$ cat src/rtl/mss_ccc_divgen_if.sv
// ============================================================================
//  Module   : mss_ccc_divgen_if
//  Purpose  : Configuration and clock-output bundle of the divider generator.
//             The master side writes channel configurations; the slave side
//             (the divider block) returns status, strobes and divided clocks.
//  Signals  : CFG_WE      - configuration write strobe
//             CFG_CH      - target channel index
//             CFG_DIV     - divide code D (channel period D+1 cycles)
//             CFG_BYPASS  - bypass request for the target channel
//             CFG_ERR     - one-cycle pulse for a rejected write
//             CFG_BUSY    - per-channel "configuration pending" flag
//             CLKEN       - per-channel one-cycle enable strobe
//             CLKOUT      - per-channel registered divided clock
//             LOCK        - all channels stable for LOCK_CYC cycles
//  Revision : 1.0 - initial release
// ============================================================================
`default_nettype none

interface mss_ccc_divgen_if #(
  parameter int NCH  = 3,
  parameter int DIVW = 5
);
  logic            CFG_WE;
  logic [1:0]      CFG_CH;
  logic [DIVW-1:0] CFG_DIV;
  logic            CFG_BYPASS;
  logic            CFG_ERR;
  logic [NCH-1:0]  CFG_BUSY;
  logic [NCH-1:0]  CLKEN;
  logic [NCH-1:0]  CLKOUT;
  logic            LOCK;

  modport master (
    output CFG_WE, CFG_CH, CFG_DIV, CFG_BYPASS,
    input  CFG_ERR, CFG_BUSY, CLKEN, CLKOUT, LOCK
  );

  modport slave (
    input  CFG_WE, CFG_CH, CFG_DIV, CFG_BYPASS,
    output CFG_ERR, CFG_BUSY, CLKEN, CLKOUT, LOCK
  );
endinterface

`default_nettype wire

$ cat src/rtl/mss_ccc_divgen.sv
// ============================================================================
//  Module   : mss_ccc_divgen
//  Purpose  : Multi-channel programmable clock-enable / divided-clock
//             generator with glitch-free reconfiguration and a lock monitor.
//  Ports    : CLKA   - source clock, all logic on its rising edge
//             RESETN - asynchronous active-low reset
//             bus    - mss_ccc_divgen_if.slave (config in, status/clocks out)
//  Params   : NCH      - number of channels (1..4)
//             DIVW     - divide-code width
//             DEF_DIV  - divide code loaded at reset
//             LOCK_CYC - stable cycles required before LOCK (2..65535)
//  Revision : 1.0 - initial release
// ============================================================================
`default_nettype none

module mss_ccc_divgen #(
  parameter int NCH      = 3,
  parameter int DIVW     = 5,
  parameter int DEF_DIV  = 3,
  parameter int LOCK_CYC = 64
) (
  input wire              CLKA,
  input wire              RESETN,
  mss_ccc_divgen_if.slave bus
);

  localparam logic [15:0]     c_lock_last = 16'(LOCK_CYC - 1);
  localparam logic [DIVW-1:0] c_def_div   = DIVW'(DEF_DIV);

  logic            w_ch_ok;
  logic            w_acc;
  logic            w_quiet;
  logic [NCH-1:0]  w_busy;
  logic [NCH-1:0]  w_clken;
  logic [NCH-1:0]  w_clkout;

  // Channel indices beyond NCH are rejected rather than aliased.
  assign w_ch_ok = (int'(bus.CFG_CH) < NCH);
  assign w_acc   = bus.CFG_WE && w_ch_ok;

  // --------------------------------------------------------------------------
  // Divider channels
  // --------------------------------------------------------------------------
  for (genvar gi = 0; gi < NCH; gi++) begin : g_ch
    logic [DIVW-1:0] r_act_div;
    logic            r_act_byp;
    logic [DIVW-1:0] r_pend_div;
    logic            r_pend_byp;
    logic            r_pend_vld;
    logic [DIVW-1:0] r_cnt;
    logic            r_clken;
    logic            r_clkout;
    logic            w_sel;
    logic            w_tc;
    logic            w_apply;

    assign w_sel   = w_acc && (bus.CFG_CH == 2'(gi));
    assign w_tc    = !r_act_byp && (r_cnt == '0);
    // New settings only take effect on a period boundary so the output
    // never produces a runt pulse; in bypass every cycle is a boundary.
    assign w_apply = r_pend_vld && (r_act_byp || w_tc);

    always_ff @(posedge CLKA or negedge RESETN) begin
      if (!RESETN) begin
        r_act_div  <= c_def_div;
        r_act_byp  <= 1'b0;
        r_pend_div <= '0;
        r_pend_byp <= 1'b0;
        r_pend_vld <= 1'b0;
        r_cnt      <= c_def_div;
        r_clken    <= 1'b0;
        r_clkout   <= 1'b0;
      end else begin
        if (r_act_byp || w_tc) begin
          r_clken  <= 1'b1;
          r_clkout <= ~r_clkout;
        end else begin
          r_clken  <= 1'b0;
        end

        if (w_apply) begin
          r_act_div <= r_pend_div;
          r_act_byp <= r_pend_byp;
          r_cnt     <= r_pend_byp ? '0 : r_pend_div;
        end else if (r_act_byp) begin
          r_cnt <= '0;
        end else if (w_tc) begin
          r_cnt <= r_act_div;
        end else begin
          r_cnt <= r_cnt - 1'b1;
        end

        // A write colliding with an apply wins, so the slot stays valid.
        if (w_sel) begin
          r_pend_div <= bus.CFG_DIV;
          r_pend_byp <= bus.CFG_BYPASS;
          r_pend_vld <= 1'b1;
        end else if (w_apply) begin
          r_pend_vld <= 1'b0;
        end
      end
    end

    assign w_busy[gi]   = r_pend_vld;
    assign w_clken[gi]  = r_clken;
    assign w_clkout[gi] = r_clkout;
  end

  // --------------------------------------------------------------------------
  // Lock monitor and error pulse
  // --------------------------------------------------------------------------
  typedef enum logic [1:0] {
    S_WAIT   = 2'd0,
    S_COUNT  = 2'd1,
    S_LOCKED = 2'd2
  } lock_st_t;

  lock_st_t    r_state;
  logic [15:0] r_stable;
  logic        r_lock;
  logic        r_err;

  assign w_quiet = (w_busy == '0) && !w_acc;

  always_ff @(posedge CLKA or negedge RESETN) begin
    if (!RESETN) begin
      r_state  <= S_WAIT;
      r_stable <= '0;
      r_lock   <= 1'b0;
      r_err    <= 1'b0;
    end else begin
      r_err <= bus.CFG_WE && !w_ch_ok;
      case (r_state)
        S_WAIT: begin
          r_state  <= S_COUNT;
          r_stable <= '0;
          r_lock   <= 1'b0;
        end
        S_COUNT: begin
          if (!w_quiet) begin
            r_stable <= '0;
          end else if (r_stable == c_lock_last) begin
            // LOCK_CYC consecutive quiet cycles seen (0..LOCK_CYC-1).
            r_state  <= S_LOCKED;
            r_stable <= '0;
            r_lock   <= 1'b1;
          end else begin
            r_stable <= r_stable + 16'd1;
          end
        end
        S_LOCKED: begin
          if (w_acc) begin
            r_state  <= S_COUNT;
            r_stable <= '0;
            r_lock   <= 1'b0;
          end
        end
        default: begin
          r_state  <= S_WAIT;
          r_stable <= '0;
          r_lock   <= 1'b0;
        end
      endcase
    end
  end

  assign bus.CFG_ERR  = r_err;
  assign bus.CFG_BUSY = w_busy;
  assign bus.CLKEN    = w_clken;
  assign bus.CLKOUT   = w_clkout;
  assign bus.LOCK     = r_lock;

endmodule

`default_nettype wire

$ cat src/flat_wrapper.sv
// flat-port wrapper written by rule: the top's interface ports become plain ports
module mss_ccc_divgen_flat 
#(
  parameter int NCH      = 3,
  parameter int DIVW     = 5,
  parameter int DEF_DIV  = 3,
  parameter int LOCK_CYC = 64
)
  (CLKA, RESETN, bus_CFG_WE, bus_CFG_CH, bus_CFG_DIV, bus_CFG_BYPASS, bus_CFG_ERR, bus_CFG_BUSY, bus_CLKEN, bus_CLKOUT, bus_LOCK);
  mss_ccc_divgen_if #(.NCH(NCH), .DIVW(DIVW)) bus_i ();
  input wire CLKA;
  input wire RESETN;
  input wire logic [$bits(bus_i.CFG_WE)-1:0] bus_CFG_WE;
  input wire logic [$bits(bus_i.CFG_CH)-1:0] bus_CFG_CH;
  input wire logic [$bits(bus_i.CFG_DIV)-1:0] bus_CFG_DIV;
  input wire logic [$bits(bus_i.CFG_BYPASS)-1:0] bus_CFG_BYPASS;
  output wire logic [$bits(bus_i.CFG_ERR)-1:0] bus_CFG_ERR;
  output wire logic [$bits(bus_i.CFG_BUSY)-1:0] bus_CFG_BUSY;
  output wire logic [$bits(bus_i.CLKEN)-1:0] bus_CLKEN;
  output wire logic [$bits(bus_i.CLKOUT)-1:0] bus_CLKOUT;
  output wire logic [$bits(bus_i.LOCK)-1:0] bus_LOCK;
  assign bus_i.CFG_WE = bus_CFG_WE;
  assign bus_i.CFG_CH = bus_CFG_CH;
  assign bus_i.CFG_DIV = bus_CFG_DIV;
  assign bus_i.CFG_BYPASS = bus_CFG_BYPASS;
  assign bus_CFG_ERR = bus_i.CFG_ERR;
  assign bus_CFG_BUSY = bus_i.CFG_BUSY;
  assign bus_CLKEN = bus_i.CLKEN;
  assign bus_CLKOUT = bus_i.CLKOUT;
  assign bus_LOCK = bus_i.LOCK;
  mss_ccc_divgen #(.NCH(NCH), .DIVW(DIVW), .DEF_DIV(DEF_DIV), .LOCK_CYC(LOCK_CYC)) u_core (.CLKA(CLKA), .RESETN(RESETN), .bus(bus_i));
endmodule
$ cat config.mk
export PLATFORM = ihp-sg13g2
export DESIGN_NAME = mss_ccc_divgen_flat
export DESIGN_NICKNAME = d
export VERILOG_FILES = /design/src/rtl/mss_ccc_divgen_if.sv /design/src/rtl/mss_ccc_divgen.sv /design/src/flat_wrapper.sv
export SDC_FILE = /design/constraint.sdc
export NUM_CORES = 1
export LEC_CHECK = 0
export ABC_AREA = 0
export BUFFER_PORTS_ARGS = -buffer_cell sg13g2_buf_2
export CORE_ASPECT_RATIO = 1.1
export CORE_MARGIN = 22
export CORE_UTILIZATION = 28
export CTS_CLUSTER_DIAMETER = 40
export DETAILED_ROUTE_END_ITERATION = 6
export SETUP_SLACK_MARGIN = 0.5
export SYNTH_ARGS = -nofsm -noshare
export SYNTH_HDL_FRONTEND = slang
export SYNTH_SLANG_ARGS = --single-unit
$ cat constraint.sdc
create_clock -name CLKA -period 1.2 [get_ports CLKA]
set_clock_uncertainty 0.15 [all_clocks]
set_input_delay 0.06 -clock CLKA [delete_from_list [all_inputs] [get_ports CLKA]]
set_output_delay 0.06 -clock CLKA [all_outputs]
set_load 0.02 [all_outputs]
$ cat ihp-sg13g2_excerpts/config.mk
# From ihp-sg13g2/config.mk (excerpt)
# A value set with ?= is a default, which the design's own settings replace.
export DONT_USE_CELLS += \
sg13g2_lgcp_1 \
sg13g2_sighold \
sg13g2_slgcp_1 \
sg13g2_dfrbp_2
export CORE_MARGIN ?= 17.5
export PLACE_DENSITY ?= 0.65
export MIN_ROUTING_LAYER    ?= Metal2
export MAX_ROUTING_LAYER    ?= Metal5
$ cat ihp-sg13g2_excerpts/tech.lef
# From ihp-sg13g2/lef/sg13g2_tech.lef (excerpt)
LAYER Metal1
  TYPE ROUTING ;
  DIRECTION HORIZONTAL ;
  PITCH 0.42 ;
  WIDTH 0.16 ;
END Metal1
LAYER Metal2
  TYPE ROUTING ;
  DIRECTION VERTICAL ;
  PITCH 0.48 ;
  WIDTH 0.20 ;
END Metal2
LAYER Metal3
  TYPE ROUTING ;
  DIRECTION HORIZONTAL ;
  PITCH 0.42 ;
  WIDTH 0.20 ;
END Metal3
LAYER Metal4
  TYPE ROUTING ;
  DIRECTION VERTICAL ;
  PITCH 0.48 ;
  WIDTH 0.20 ;
END Metal4
LAYER Metal5
  TYPE ROUTING ;
  DIRECTION HORIZONTAL ;
  PITCH 0.42 ;
  WIDTH 0.20 ;
END Metal5
# From ihp-sg13g2/lef/sg13g2_stdcell.lef (excerpt)
SITE CoreSite
  CLASS CORE ;
  SIZE 0.48 BY 3.78 ;
END CoreSite
$ cat ihp-sg13g2_excerpts/setRC.tcl
# From ihp-sg13g2/setRC.tcl (excerpt)
# Resistance in kohm and capacitance in pF, per um of wire. Final timing uses extracted values instead.
set_layer_rc -layer Metal2 -resistance 2.53519E-03 -capacitance 1.69121E-04
set_layer_rc -layer Metal3 -resistance 1.54329E-03 -capacitance 1.82832E-04
set_layer_rc -layer Metal4 -resistance 6.31424E-04 -capacitance 1.66454E-04
set_layer_rc -layer Metal5 -resistance 6.84051E-04 -capacitance 8.57431E-05
set_wire_rc -signal -resistance 2.07259E-03 -capacitance 1.73072E-04
set_wire_rc -clock -resistance 2.48603E-03 -capacitance 1.44812E-04
$ cat ihp-sg13g2_excerpts/cells.lib
/* Excerpt of the cell library that the flow read, with its values unchanged. Cells: for some kinds
   of gate, the type with the most instances after synthesis of run 1. Some cells of the worst setup
   path after synthesis of run 1 are included. Delay tables are given for some arcs of that path.
   Further tables are examples, with their first few index points only. Other cells, attributes and
   tables are omitted. */
/* ihp-sg13g2/lib/sg13g2_stdcell_typ_1p20V_25C.lib */
library (sg13g2_stdcell_typ_1p20V_25C) {
  delay_model : table_lookup;
  capacitive_load_unit (1,pf);
  leakage_power_unit : "1pW";
  time_unit : "1ns";
  voltage_unit : "1V";
  nom_temperature : 25;
  nom_voltage : 1.2;
  operating_conditions (sg13g2_stdcell_typ_1p20V_25C) {
    process : 1;
    temperature : 25;
    voltage : 1.2;
  }
  lu_table_template (TIMING_DELAY_7x7ds1) {
    variable_1 : input_net_transition;
    variable_2 : total_output_net_capacitance;
  }
  power_lut_template (passive_POWER_7x1ds1) {
    variable_1 : input_transition_time;
  }
  cell (sg13g2_and2_1) {
    area : 9.072;
    pin (X) {
      direction : "output";
      function : "(A*B)";
      timing () {
        related_pin : "B";
        timing_sense : positive_unate;
        timing_type : combinational;
        cell_rise (TIMING_DELAY_7x7ds1) {
          index_1 ("0.0186, 0.0966, 0.174, 0.3294, 0.6408, 1.263, 2.5074");
          index_2 ("0.001, 0.0234, 0.039, 0.0648, 0.108, 0.18, 0.3");
          values ( \
            "0.0708644, 0.139707, 0.183297, 0.254913, 0.374553, 0.573992, 0.906072", \
            "0.101782, 0.171414, 0.21506, 0.286705, 0.406499, 0.60576, 0.938076", \
            "0.12286, 0.19369, 0.237393, 0.309169, 0.428788, 0.628273, 0.960245", \
            "0.153264, 0.226618, 0.270243, 0.341977, 0.461873, 0.661303, 0.993491", \
            "0.194895, 0.275986, 0.319144, 0.390797, 0.510158, 0.709518, 1.04161", \
            "0.249501, 0.343695, 0.388548, 0.460117, 0.57928, 0.778562, 1.11102", \
            "0.321032, 0.436225, 0.485923, 0.559083, 0.679413, 0.879465, 1.2122" \
          );
        }
      }
    }
    pin (A) {
      direction : "input";
      capacitance : 0.00254256;
      rise_capacitance : 0.00254437;
      fall_capacitance : 0.00254074;
    }
    pin (B) {
      direction : "input";
      capacitance : 0.00253612;
      rise_capacitance : 0.0025895;
      fall_capacitance : 0.00248274;
    }
  }
  cell (sg13g2_buf_2) {
    area : 9.072;
    pin (X) {
      direction : "output";
      function : "A";
      timing () {
        related_pin : "A";
        timing_sense : positive_unate;
        timing_type : combinational;
        cell_rise (TIMING_DELAY_7x7ds1) {
          index_1 ("0.0186, 0.0966, 0.174, 0.3294, 0.6408, 1.263, 2.5074");
          index_2 ("0.001, 0.0468, 0.078, 0.1296, 0.216, 0.36, 0.6");
          values ( \
            "0.0560683, 0.126202, 0.169967, 0.241918, 0.362315, 0.562233, 0.895548", \
            "0.0935084, 0.164723, 0.20844, 0.280341, 0.400506, 0.601202, 0.934418", \
            "0.117733, 0.190429, 0.234213, 0.306203, 0.42641, 0.626761, 0.960431", \
            "0.152792, 0.229717, 0.272788, 0.344359, 0.46425, 0.664215, 0.997503", \
            "0.200937, 0.287749, 0.330368, 0.401223, 0.520785, 0.719891, 1.05289", \
            "0.26609, 0.368462, 0.411913, 0.48229, 0.601108, 0.800279, 1.13212", \
            "0.354724, 0.48041, 0.528316, 0.600564, 0.719995, 0.917843, 1.24889" \
          );
        }
      }
    }
    pin (A) {
      direction : "input";
      capacitance : 0.00261926;
      rise_capacitance : 0.002663;
      fall_capacitance : 0.00257552;
    }
  }
  cell (sg13g2_dfrbpq_1) {
    area : 48.9888;
    cell_leakage_power : 510.516;
    pin (Q) {
      direction : "output";
      function : "IQ";
    }
    pin (CLK) {
      direction : "input";
      capacitance : 0.00276968;
      rise_capacitance : 0.00296935;
      fall_capacitance : 0.00253673;
      internal_power () {
        rise_power (passive_POWER_7x1ds1) {
          index_1 ("0.0186, 0.0966");
          values ( \
            "0.0110468, 0.0106605" \
          );
        }
      }
    }
    pin (D) {
      direction : "input";
      capacitance : 0.00141962;
      rise_capacitance : 0.00140953;
      fall_capacitance : 0.00142972;
    }
    pin (RESET_B) {
      direction : "input";
      capacitance : 0.00508666;
      rise_capacitance : 0.00509659;
      fall_capacitance : 0.00507838;
    }
    ff (IQ,IQN) {
      clear : "RESET_B'";
      clocked_on : "CLK";
      next_state : "D";
    }
  }
  cell (sg13g2_inv_1) {
    area : 5.4432;
    cell_leakage_power : 63.0032;
    pin (Y) {
      direction : "output";
      function : "!(A)";
    }
    pin (A) {
      direction : "input";
      capacitance : 0.00286745;
      rise_capacitance : 0.0029192;
      fall_capacitance : 0.00281571;
    }
  }
  cell (sg13g2_nand3_1) {
    area : 9.072;
    cell_leakage_power : 87.1848;
    pin (Y) {
      direction : "output";
      function : "!(A*B*C)";
    }
    pin (A) {
      direction : "input";
      capacitance : 0.00287977;
      rise_capacitance : 0.00291574;
      fall_capacitance : 0.0028438;
    }
    pin (B) {
      direction : "input";
      capacitance : 0.00300949;
      rise_capacitance : 0.00311491;
      fall_capacitance : 0.00290407;
    }
    pin (C) {
      direction : "input";
      capacitance : 0.00297917;
      rise_capacitance : 0.00310025;
      fall_capacitance : 0.00285809;
    }
  }
}
# Use of the excerpt's cells after synthesis of run 1
[synth_cells_by_type]
columns = ["lib_cell", "count", "total_area_um2"]
rows = [
  ["dfrbpq_1", 79, 3870.1],
  ["inv_1", 39, 212.3],
  ["nand3_1", 36, 326.6],
  ["and2_1", 10, 90.7],
  ["buf_2", 4, 36.3],
  ["types not in the excerpt (28)", 232, 2644.9],
  ["total", 400, 7180.9],
]

# Worst setup path after synthesis of run 1, arc by arc
# OpenSTA, ideal clock, no wires.
[synth_path_start]
path_kind = "flip-flop to flip-flop"
launch_clk_at_ns = 0.0000
[synth_path_arcs]
columns = ["lib_cell", "arc", "edges", "input_slew_ns", "fanout", "load_cap_pF", "arc_delay_ns"]
rows = [
  ["dfrbpq_1", "CLK to Q", "rise to rise", 0.0000, 8, 0.0234, 0.2123],
  ["and4_1", "B to X", "rise to rise", 0.1029, 1, 0.0039, 0.1696],
  ["buf_4", "A to X", "rise to rise", 0.0429, 8, 0.0238, 0.1026],
  ["and2_1", "B to X", "rise to rise", 0.0416, 1, 0.0027, 0.0851],
  ["buf_2", "A to X", "rise to rise", 0.0261, 7, 0.0210, 0.0904],
  ["nand4_1", "D to Y", "rise to fall", 0.0541, 1, 0.0030, 0.1111],
  ["a22oi_1", "A2 to Y", "fall to rise", 0.0806, 1, 0.0014, 0.0877],
]
[synth_capture]
t_arrival_ns = 0.8588
required_time_ns = 0.9216
slack_ns = 0.0628

==> impl_results.md, run 1 <==
- Outcome: complete, but fails checks
- Violated checks: hold timing, fanout limit
- Gr usage total: 4.65%
- Fillers: ~1500
- Post-synthesis to final-layout area growth: 34.5%
- Layout cell share with drive strength beyond 1: 27.9%
- Internal power: 8550 uW
- CTS tree: built
- Placeable core area: between 20000 and 30000 um^2
- TAP cells: 0
- Nets@finish: 554
- Simple logic cell fraction of the synthesized area: between 20 and 25%
- Gate Count Post-Synth: 400
- Clk slew on worst S/H paths: roughly 0.03 ns
- Psw: between 2000 and 3000 uW
- Multi-input gate area: between 2000 and 3000 um^2
- Grt ovf: 0
- Fmax: 889 MHz
- Top cell by count, worst path: buf_2
- CP Buf/Inv Count: 2
- Post-route insts no fill: 555
- Crit. End Element: register
- Clock power share: 26.8%
- Most frequent cells in the layout: buf_1, dfrbpq_1, buf_2, inv_1, nand3_1
- Routed WL: 14600 um
- Worst Path Arrival: between 1 and 1.5 ns
- Antenna fix cells: 0
- Num CTS Buffers: 17
- Starting Density: roughly 28%
- Least-Margin Pin Slew: roughly 0.23 ns
- Flip-flop and latch area: slightly below 4000 um^2
- RSZ-0062 raised after global routing: yes
- Via Count: 3598
- Root buf cell: buf_8
- Combinational power share: 27.8%
- Overall power: 11200 uW
- PD cells: between 1000 and 1500 nW/um^2
- Max-fanout violation count: 1
- Critical path depth in cells: 6
- Num ports: 22
- Clk Latency, worst-skew pair: 0.29 ns
- Synth warn: 1
- Die area: about 42000 um^2
- Main flop type after synthesis: dfrbpq_1
- Largest net degree at the start of global routing: 17
- Commonest non-fill, non-tap cell in the layout: buf_1
- Period utilization: 93.7%
- WHS: -0.112 ns
- GPL Wtd Cong: 0.489
- Combinational family with the most area after synthesis: simple AND/OR/NAND/NOR gates
- Post-route ant nets: 0
- First-pass GRT wire length: 22300 um
- Drt via density: 6.48
- # H-tree levels: 4
- Worst vdd ir: roughly 12 mV
- Maxcap violations: 0
- Sequential share of the synthesized area: 53.9%
- Synth unique cells: 33
- Synth Net Count: 411
- Cells along the critical path: or3_1 -> a21oi_2 -> buf_2 -> buf_2 -> nand3_1 -> a21o_1
- Sequential share of power: 45.4%
- First-pass detailed-route iteration total: 4
- Period minus WS final: 1.12 ns
- Worst Path Required: ~1.2 ns
- Xor and xnor area share after synthesis: 1.41%
- Delay of the slowest cell on the worst path: 0.18 ns
- Crit Path Max Fanout: 3
- Die Wd: 197 um
- Min-delay worst type: in -> reg
- I/O Buffers: 21
- Reg-to-reg slack, setup: 0.08 ns
- Area of the mapped netlist: 7180 um^2
- CP delay by family, top: simple AND/OR/NAND/NOR gates
- Seq cells post-synth: 79
- Crit start category: register
- FF-to-FF path depth: 6
- Number of global-route vias before repair: 3495
- Placed cell count: 447
- Post-route DRC: 0
- Clock tree buffer depth: 2
- Final Max Slew Viols: 0
- Initial drt markers: 171
- FP Rows: 44
- Synthesized area per cell: ~18 um^2
- Static Leak: 1.06 uW
- Net Sw Frac: 23.7%
- Detailed Place HPWL: between 9000 and 10000 um
- Multiplexer share of the synthesized area: 6.82%
- Relative slew margins: about 91%
- WL/cell: 26.3 um
- Initial antenna violation count: 0
- # setup viols final: 0
- Clock sink count: 79
- Hold Path Cell Cnt: 2
- Critical path type: reg -> reg
- Compound-Gate Fraction of Synth Area: around 11%
- Slowest-stage cell, CP: dfrbpq_2
- Die H: roughly 210 um
- Final Hold Viols: 5
- Setup_tns: 0 ns
## per-stage QoR
step	util (%)	setup slack [ns]	cell area, um^2
6_report	38.2	0.0754	9660
3_5_place_dp	30.1	0.0210	7610
3_3_place_gp	30.1	0.0546	7610
2_1_floorplan	-	0.124	7290
5_1_grt	38.2	0.0175	9660
4_1_cts	37.0	0.0960	9380
## area by class of cell
type                            instances  area share [%]
Inverter                               39            2.46
Multi-Input combinational cell        255            30.4
Clock inverter                          1          0.0564
Sequential cell                        79            40.6
Clock buffer                           30            8.74
Timing Repair Buffer                  151            17.7
## per-layer routing
metal / routed length (um) / GRT usage (%) / up-vias
Metal5: 0 / 0 / -
Metal4: 796 / 0.375 / 0
Metal3: 5720 / 6.68 / 127
Metal2: 8060 / 12.2 / 1684
Metal1: - / - / 1787
## power groups by stage
stage / Combinational (uW) / Clock [uW] / Sequential [uW]
global placement: 2000 / 0 / 5050
finish: 3120 / 3000 / 5090
global route: 3340 / 3140 / 5160
floorplan: 1590 / 0 / 4970
detailed placement: 2050 / 0 / 5080
CTS: 2830 / 3030 / 5070
## path summary, 6_finish.rpt
kind                                                            to                                startpoint
min in group asynchronous  u_core.g_ch[0].r_act_div[0]$_DFFE_PN1P_                                    RESETN
hold / removal                        u_core.bus.CFG_ERR$_DFF_PN0_                                bus_CFG_WE
setup reg to reg                     u_core.r_state[0]$_DFFE_PN0P_     u_core.g_ch[1].r_pend_vld$_DFFE_PN0P_
setup / recovery                     u_core.r_state[0]$_DFFE_PN0P_     u_core.g_ch[1].r_pend_vld$_DFFE_PN0P_
max in group asynchronous     u_core.g_ch[0].r_act_byp$_DFFE_PN0P_                                    RESETN
hold reg to reg                  u_core.g_ch[0].r_cnt[0]$_DFF_PN1_  u_core.g_ch[0].r_pend_div[0]$_DFFE_PN0P_
## synth_stat cells (7+ instances only)
cell type / count / area [um^2]
a22oi_1: 13 / 141
nand2_1: 12 / 87.1
nand3_1: 36 / 327
inv_1: 39 / 212
nand4_1: 34 / 370
buf_4: 7 / 102
o21ai_1: 24 / 218
nor2_1: 17 / 123
mux2_1: 27 / 490
and2_1: 10 / 90.7
a21o_1: 12 / 152
buf_1: 16 / 116
a21oi_1: 16 / 145
dfrbpq_1: 79 / 3870
## sequential cells by signal (all words and copies together) (netlist names), 3 cells and up
signal / count
u_core.g_ch.r_act_byp: 3
u_core.g_ch.r_pend_div: 15
u_core.g_ch.r_clken: 3
u_core.g_ch.r_act_div: 15
u_core.r_stable: 16
u_core.g_ch.r_pend_vld: 3
u_core.g_ch.r_cnt: 15
u_core.g_ch.r_pend_byp: 3
u_core.g_ch.r_clkout: 3
## cells by family after synthesis
kind of cell / count (synthesis)
AO/OA/AOI/OAI: 73
flip-flops: 79
XOR/XNOR: 7
multiplexers: 27
AND/OR/NAND/NOR: 148
buffers and inverters: 66
## timing repair
| item | 4_1_cts | 5_1_grt |
|---|---|---|
| endpoints found under the setup margin | 85 | 159 |
| gates resized for setup | 70 | 34 |
| pin swaps | 46 | 31 |
| setup buffers | 47 | 20 |
| hold buffers | 9 | 1 |
| endpoints found under the hold margin | 35 | 6 |
| gates cloned | 0 | 0 |
Note: power is estimated with default switching activity, not from simulation.
==> run 2: changes to the inputs <==
--- a/config.mk
+++ b/config.mk
@@ -12,6 +12,8 @@
 export CORE_UTILIZATION = 28
 export CTS_CLUSTER_DIAMETER = 40
 export DETAILED_ROUTE_END_ITERATION = 6
+export GPL_TIMING_DRIVEN = 0
+export PLACE_DENSITY = 0.43
 export SETUP_SLACK_MARGIN = 0.5
 export SYNTH_ARGS = -nofsm -noshare
 export SYNTH_HDL_FRONTEND = slang
==> run 2 against run 1 <==
  * The run ends with hold timing, fanout limit, setup timing unresolved
  * Clock power is 2% higher
  * Register-to-register slack worse by 0.20 ns
  * Combinational power is 13% higher
  * Via count is 4.3% lower
  * First-iteration DRC count is 7.0% higher
  * Sequential share of layout area is 0.56 points lower
  * Critical path depth is 1 higher
  * Worst setup slack worse by 0.20 ns
  * Utilization is 0.44 points higher
  * Flip-flop and latch count stayed put
  * Non-clock buffer count is 13 lower
==> impl_results.md, run 2 (synthesis gave the netlist of run 1 again) <==
- Die H: 212 um (unchanged)
- Clock sink count: 79 (unchanged)
- GR Util Metal3: 8.25% (+1.6 points)
- Worst Hold Launch: bus_CFG_CH[1]
- Psw: 2730 uW (+2.6%)
- Most frequent cells in the layout: buf_1, dfrbpq_1, buf_2, inv_1, nand3_1
- Layout cell share with drive strength beyond 1: 27.1% (-0.86 points)
- Commonest non-fill, non-tap cell in the layout: buf_1
- Clk Latency, worst-skew pair: 0.30 ns (about the same)
- Sequential share of power: 43.6% (-1.8 points)
- Outcome: complete, but fails checks
- Fillers: 1555 (+2.1%)
- Post-route ant nets: 0 (unchanged)
- Placed Area: 7670 um^2 (+0.91%)
- Gr usage total: 5.11% (+0.46 points)
- Max-fanout violation count: 1 (unchanged)
- Initial antenna violation count: 0 (unchanged)
- Post-route DRC: 0 (unchanged)
- Max reg flops: 16 (unchanged)
- Static Leak: 1.05 uW (-0.83%)
- Placeable core area: 25300 um^2 (unchanged)
- TAP cells: 0 (unchanged)
- # setup viols final: 18 (+18)
- FF-to-FF Start: u_core.r_stable[6]$_DFFE_PN0P_
- Crit start category: register
- Final Hold Viols: 8 (+3)
- Maxcap violations: 0 (unchanged)
- Period utilization: 111% (+17 points)
- Worst Path Arrival: 1.34 ns (+0.19 ns)
- # H-tree levels: 4 (unchanged)
- Min-delay worst type: in -> reg
- Num CTS Buffers: 17 (unchanged)
- Post-synthesis to final-layout area growth: 36.0%
- Metal4 Use GR: 0% (-0.38 points)
- Worst Path Required: 1.22 ns (about the same)
- Antenna fix cells: 0 (unchanged)
- Combinational power share: 30.2% (+2.4 points)
- Via Count: 3445 (-4.3%)
- Violated checks: hold timing, fanout limit, setup timing
- Nets@finish: 541 (-2.3%)
- Relative slew margins: 89.6% (-1.1 points)
- Detailed Place HPWL: 10500 um (+7.4%)
- Clock power share: 26.2% (-0.6 points)
- Setup ws final: -0.129 ns (-0.204 ns)
- PD cells: 1190 nW/um^2 (+2.6%)
- RSZ-0062 raised after global routing: yes
- GRT Metal2 Usage: 12.7% (+0.43 points)
- Period minus WS final: 1.33 ns (+0.204 ns)
- Hold-fix buffers, CTS: 9 (unchanged)
- Crit. End Element: register
- Grt ovf: 0 (unchanged)
- GPL Wtd Cong: 0.486 (-0.65%)
- Critical path type: reg -> reg
- Worst vdd ir: 11.1 mV (-7.7%)
- Pre-CTS setup slack: -0.417 ns (-0.438 ns)
- WHS: -0.0994 ns (+0.0131 ns)
- Clock tree buffer depth: 2 (unchanged)
- Root buf cell: buf_8
- Clk slew on worst S/H paths: 0.03 ns (about the same)
- Largest net degree at the start of global routing: 17 (unchanged)
- Internal power: 8910 uW (+4.2%)
- Net Sw Frac: 23.4% (-0.29 points)
- Drt via density: 6.34 (-2.1%)
- Largest reg by FF count: u_core.r_stable
- Design Area, Final: 9770 um^2 (+1.2%)
- First-pass GRT wire length: 23900 um (+7.3%)
- Crit path launch: u_core.r_stable[6]$_DFFE_PN0P_
- CTS tree: built
- I/O Buffers: 21 (unchanged)
- Starting Density: 28.4% (unchanged)
- FP Rows: 44 (unchanged)
- Fmax: 752 MHz (-15%)
- Crit Path Max Fanout: 8 (+5)
- First-pass detailed-route iteration total: 4 (unchanged)
- Least-Margin Pin Slew: 0.260 ns (+0.0275 ns)
- Routed WL: 15300 um (+4.9%)
- Die area: 41700 um^2 (unchanged)
- Number of global-route vias before repair: 3517 (+0.63%)
- Initial drt markers: 183 (+7.0%)
- Die Wd: 197 um (unchanged)
- WL/cell: 28.1 um (+7.2%)
- Global routing's busiest layer: Metal2
- Num ports: 22 (unchanged)
- Final Max Slew Viols: 0 (unchanged)
## run 2: changes by cell type in the layout (fill, tap and decap cells not counted), moves of 3 or more
cell / previous run / this run
buf_1: 81 / 66
buf_16: 17 / 23
buf_2: 47 / 42
dfrbpq_1: 53 / 58
dfrbpq_2: 26 / 21
buf_4: 2 / 5
## run 2: final timing paths
path | end | slack (ns) | cells past startpoint
setup reg to reg | u_core.r_stable[9]$_DFFE_PN0P_ | -0.13 | 7
max in group asynchronous | u_core.g_ch[1].r_act_byp$_DFFE_PN0P_ | 0.54 | 3
setup / recovery | u_core.r_stable[9]$_DFFE_PN0P_ | -0.13 | 7
hold reg to reg | u_core.g_ch[0].r_cnt[0]$_DFF_PN1_ | 0.12 | 1
hold / removal | u_core.bus.CFG_ERR$_DFF_PN0_ | -0.1 | 3
min in group asynchronous | u_core.g_ch[2].r_clken$_DFF_PN0_ | -0.03 | 2
## run 2: layout make-up
class	instances	area (um^2)	share of cell area [%]
Clock buffer	31	851	8.71
Clock inverter	1	5.44	0.0557
Buffer	27	370	3.79
Timing Repair Buffer	111	1480	15.2
Inverter	39	238	2.43
Multi-Input combinational cell	255	2910	29.8
Sequential cell	79	3910	40.0
## run 2: power by group through the flow
stage	logic [uW]	registers [uW]	clock network, uW
2_1_floorplan	1590	4970	0
3_3_place_gp	2070	5090	0
3_5_place_dp	2140	5070	0
4_1_cts	3040	5050	3100
5_1_grt	3810	5130	3210
6_report	3510	5070	3050
## run 2: critical path, cell delays in order (launching register included)
cell and delay, ns:
dfrbpq_1 0.21, and4_1 0.19, buf_8 0.08, buf_2 0.12
and2_1 0.10, buf_2 0.12, nand4_1 0.12, a22oi_1 0.11
## run 2: what timing repair did
item / CTS / global route
hold endpoints to repair: 25 / 6
pin swaps: 37 / 30
setup buffers: 42 / 12
setup endpoints to repair: 89 / 89
gates resized for setup: 67 / 44
## run 2: through the flow
step | power, uW | hold slack, ns | setup TNS (ns) | util [%] | instances
2_1_floorplan | 6560 | 0.000466 | 0 | - | 400
3_3_place_gp | 7150 | 0.108 | -25.79 | 29.6 | 421
3_5_place_dp | 7210 | 0.114 | -6.96 | 30.3 | 448
4_1_cts | 11200 | -0.0346 | -2.12 | 37.1 | 531
5_1_grt | 12200 | -0.106 | -2.74 | 38.6 | 543
6_report | 11600 | -0.0994 | -1.32 | 38.6 | 543
## run 2: routing by layer
metal   up-vias  routed length, um
Metal5        -                 18
Metal3       97               6830
Metal4        4                413
Metal2     1579               8020
Metal1     1765                  -
==> run 3: changes to the inputs <==
--- a/config.mk
+++ b/config.mk
@@ -14,6 +14,7 @@
 export DETAILED_ROUTE_END_ITERATION = 6
 export GPL_TIMING_DRIVEN = 0
 export PLACE_DENSITY = 0.43
+export RECOVER_POWER = 100
 export SETUP_SLACK_MARGIN = 0.5
 export SYNTH_ARGS = -nofsm -noshare
 export SYNTH_HDL_FRONTEND = slang
==> run 3 against run 2 <==
  * The run still ends with hold timing, fanout limit, setup timing unresolved
  * Cell area is 0.69% lower
  * Sequential share of layout area is 0.24 points higher
  * First-iteration DRC count is 11% lower
  * Largest power group unchanged
  * Critical path type unchanged
  * Critical path depth stayed put
  * Fmax is 0.78% higher
==> impl_results.md, run 3 (synthesis gave the netlist of run 1 again) <==
- PD cells: 1200 nW/um^2 (+0.43%)
- CTS tree: built
- Internal power: 8880 uW (-0.33%)
- Sequential share of power: 43.6% (about the same)
- GPL Wtd Cong: 0.486 (unchanged)
- Largest net degree at the start of global routing: 17 (unchanged)
- Via Count: 3451 (+0.17%)
- TAP cells: 0 (unchanged)
- Placed Area: 7670 um^2 (unchanged)
- Pre-CTS setup slack: -0.417 ns (unchanged)
- Routed WL: 15200 um (-0.33%)
- Fillers: 1566 (+0.71%)
- DR WL Metal3: 6830 um (unchanged)
- Commonest non-fill, non-tap cell in the layout: buf_1
- Hold-fix buffers, CTS: 9 (unchanged)
- Starting Density: 28.4% (unchanged)
- Crit. End Element: register
- Die H: 212 um (unchanged)
- Violated checks: hold timing, fanout limit, setup timing
- Post-synthesis to final-layout area growth: 35.1%
- Clk slew on worst S/H paths: 0.03 ns (about the same)
- Crit start category: register
- Post-route insts no fill: 543 (unchanged)
- Max reg flops: 16 (unchanged)
- Grt ovf: 0 (unchanged)
- Antenna fix cells: 0 (unchanged)
- Detailed Place HPWL: 10500 um (unchanged)
- Worst Path Required: 1.22 ns (about the same)
- # setup viols final: 18 (unchanged)
- Gr usage total: 5.11% (unchanged)
- Die area: 41700 um^2 (unchanged)
- First-pass GRT wire length: 23900 um (unchanged)
- Overall power: 11600 uW (-0.26%)
- First-pass detailed-route iteration total: 5 (+1)
- Clock power share: 26.3% (about the same)
- Max-fanout violation count: 1 (unchanged)
- Setup ws final: -0.119 ns (+0.0103 ns)
- RSZ-0062 raised after global routing: yes
- Combinational power share: 30.0% (-0.2 points)
- Clock sink count: 79 (unchanged)
- Largest reg by FF count: u_core.r_stable
- Clk Latency, worst-skew pair: 0.30 ns (about the same)
- Crit Path Max Fanout: 8 (unchanged)
- Nets@finish: 541 (unchanged)
- Drt via density: 6.36 (+0.17%)
- Maxcap violations: 0 (unchanged)
- Die Wd: 197 um (unchanged)
- Placeable core area: 25300 um^2 (unchanged)
- Initial drt markers: 163 (-11%)
- Least-Margin Pin Slew: 0.258 ns (-0.00255 ns)
- Final Hold Viols: 1 (-7)
- WL/cell: 28.0 um (-0.33%)
- Worst Path Arrival: 1.34 ns (about the same)
- Placed cell count: 448 (unchanged)
- Critical path type: reg -> reg
- Post-route ant nets: 0 (unchanged)
- WL Metal4: 398 um (-3.6%)
- I/O Buffers: 21 (unchanged)
- Initial antenna violation count: 0 (unchanged)
- Period utilization: 110% (-0.86 points)
- Fmax: 758 MHz (+0.78%)
- WHS: -0.0940 ns (+0.00538 ns)
- Num ports: 22 (unchanged)
- Period minus WS final: 1.32 ns (-0.0103 ns)
- Number of global-route vias before repair: 3517 (unchanged)
- FP Rows: 44 (unchanged)
- Psw: 2730 uW (about the same)
- Worst vdd ir: 11.1 mV (-0.29%)
- Clock tree buffer depth: 2 (unchanged)
- Design Area, Final: 9700 um^2 (-0.69%)
- Num CTS Buffers: 17 (unchanged)
- Post-route DRC: 0 (unchanged)
- Wire length on Metal2: 8000 um (-0.21%)
- Net Sw Frac: 23.5% (+0.055 points)
- Root buf cell: buf_8
- Final Max Slew Viols: 0 (unchanged)
- Most frequent cells in the layout: buf_1, dfrbpq_1, inv_1, nand3_1, nand4_1
- Relative slew margins: 89.7% (+0.10 points)
- # H-tree levels: 4 (unchanged)
- Layout cell share with drive strength beyond 1: 23.4% (-3.7 points)
- Min-delay worst type: in -> reg
- Static Leak: 1.05 uW (+0.13%)
- Outcome: complete, but fails checks
==> run 3: worst paths after layout <==
| check | from | endpoint | slack (ns) | cells past startpoint |
|---|---|---|---|---|
| min reg2reg | u_core.g_ch[0].r_pend_div[0]$_DFFE_PN0P_ | u_core.g_ch[0].r_cnt[0]$_DFF_PN1_ | 0.12 | 1 |
| max | u_core.r_stable[3]$_DFFE_PN0P_ | u_core.r_stable[11]$_DFFE_PN0P_ | -0.12 | 7 |
| min in group asynchronous | RESETN | u_core.r_stable[5]$_DFFE_PN0P_ | 0.09 | 2 |
| min | bus_CFG_CH[1] | u_core.bus.CFG_ERR$_DFF_PN0_ | -0.09 | 3 |
| max reg2reg | u_core.r_stable[3]$_DFFE_PN0P_ | u_core.r_stable[11]$_DFFE_PN0P_ | -0.12 | 7 |
| max in group asynchronous | RESETN | u_core.r_stable[1]$_DFFE_PN0P_ | 0.21 | 4 |
==> run 3: layout make-up <==
cell class	instances	area, um^2	share of cell area, %
Inverter	39	238	2.45
Timing Repair Buffer	111	1450	14.9
Multi-Input combinational cell	255	2900	29.9
Sequential cell	79	3900	40.2
Clock inverter	1	5.44	0.0561
Buffer	27	357	3.68
Clock buffer	31	851	8.77
==> run 3: per-layer routing <==
metal	vias up	track usage (%)	part of all wire [%]
Metal5	-	0	0
Metal4	0	0	2.6
Metal3	102	8.25	45
Metal2	1579	12.7	53
Metal1	1770	-	-
==> run 3: what timing repair did <==
action,4_1_cts,5_1_grt
setup buffers,42,12
gates resized for setup,67,44
pin swaps,37,30
setup endpoints to repair,89,89
endpoints found under the hold margin,25,6
==> run 3: power groups by stage <==
stage	sequential, uW	clock (uW)	combinational (uW)
floorplan	4970	0	1590
global route	5130	3210	3780
CTS	5050	3100	3040
global placement	5090	0	2070
finish	5070	3060	3480
detailed placement	5070	0	2140
==> run 3: worst max-delay path: stages, from the launching register on <==
cell	delay [ns]
dfrbpq_1	0.21
and4_1	0.19
buf_8	0.08
buf_2	0.12
and2_1	0.10
buf_2	0.12
nand4_1	0.13
a22oi_1	0.10
==> run 3: stage by stage <==
stage                     TNS [ns]  util, %
after floorplan                  0        -
after global placement      -25.79     29.6
after detailed placement     -6.96     30.3
after CTS                    -2.12     37.1
after global routing         -2.74     38.3
final                        -1.34     38.3
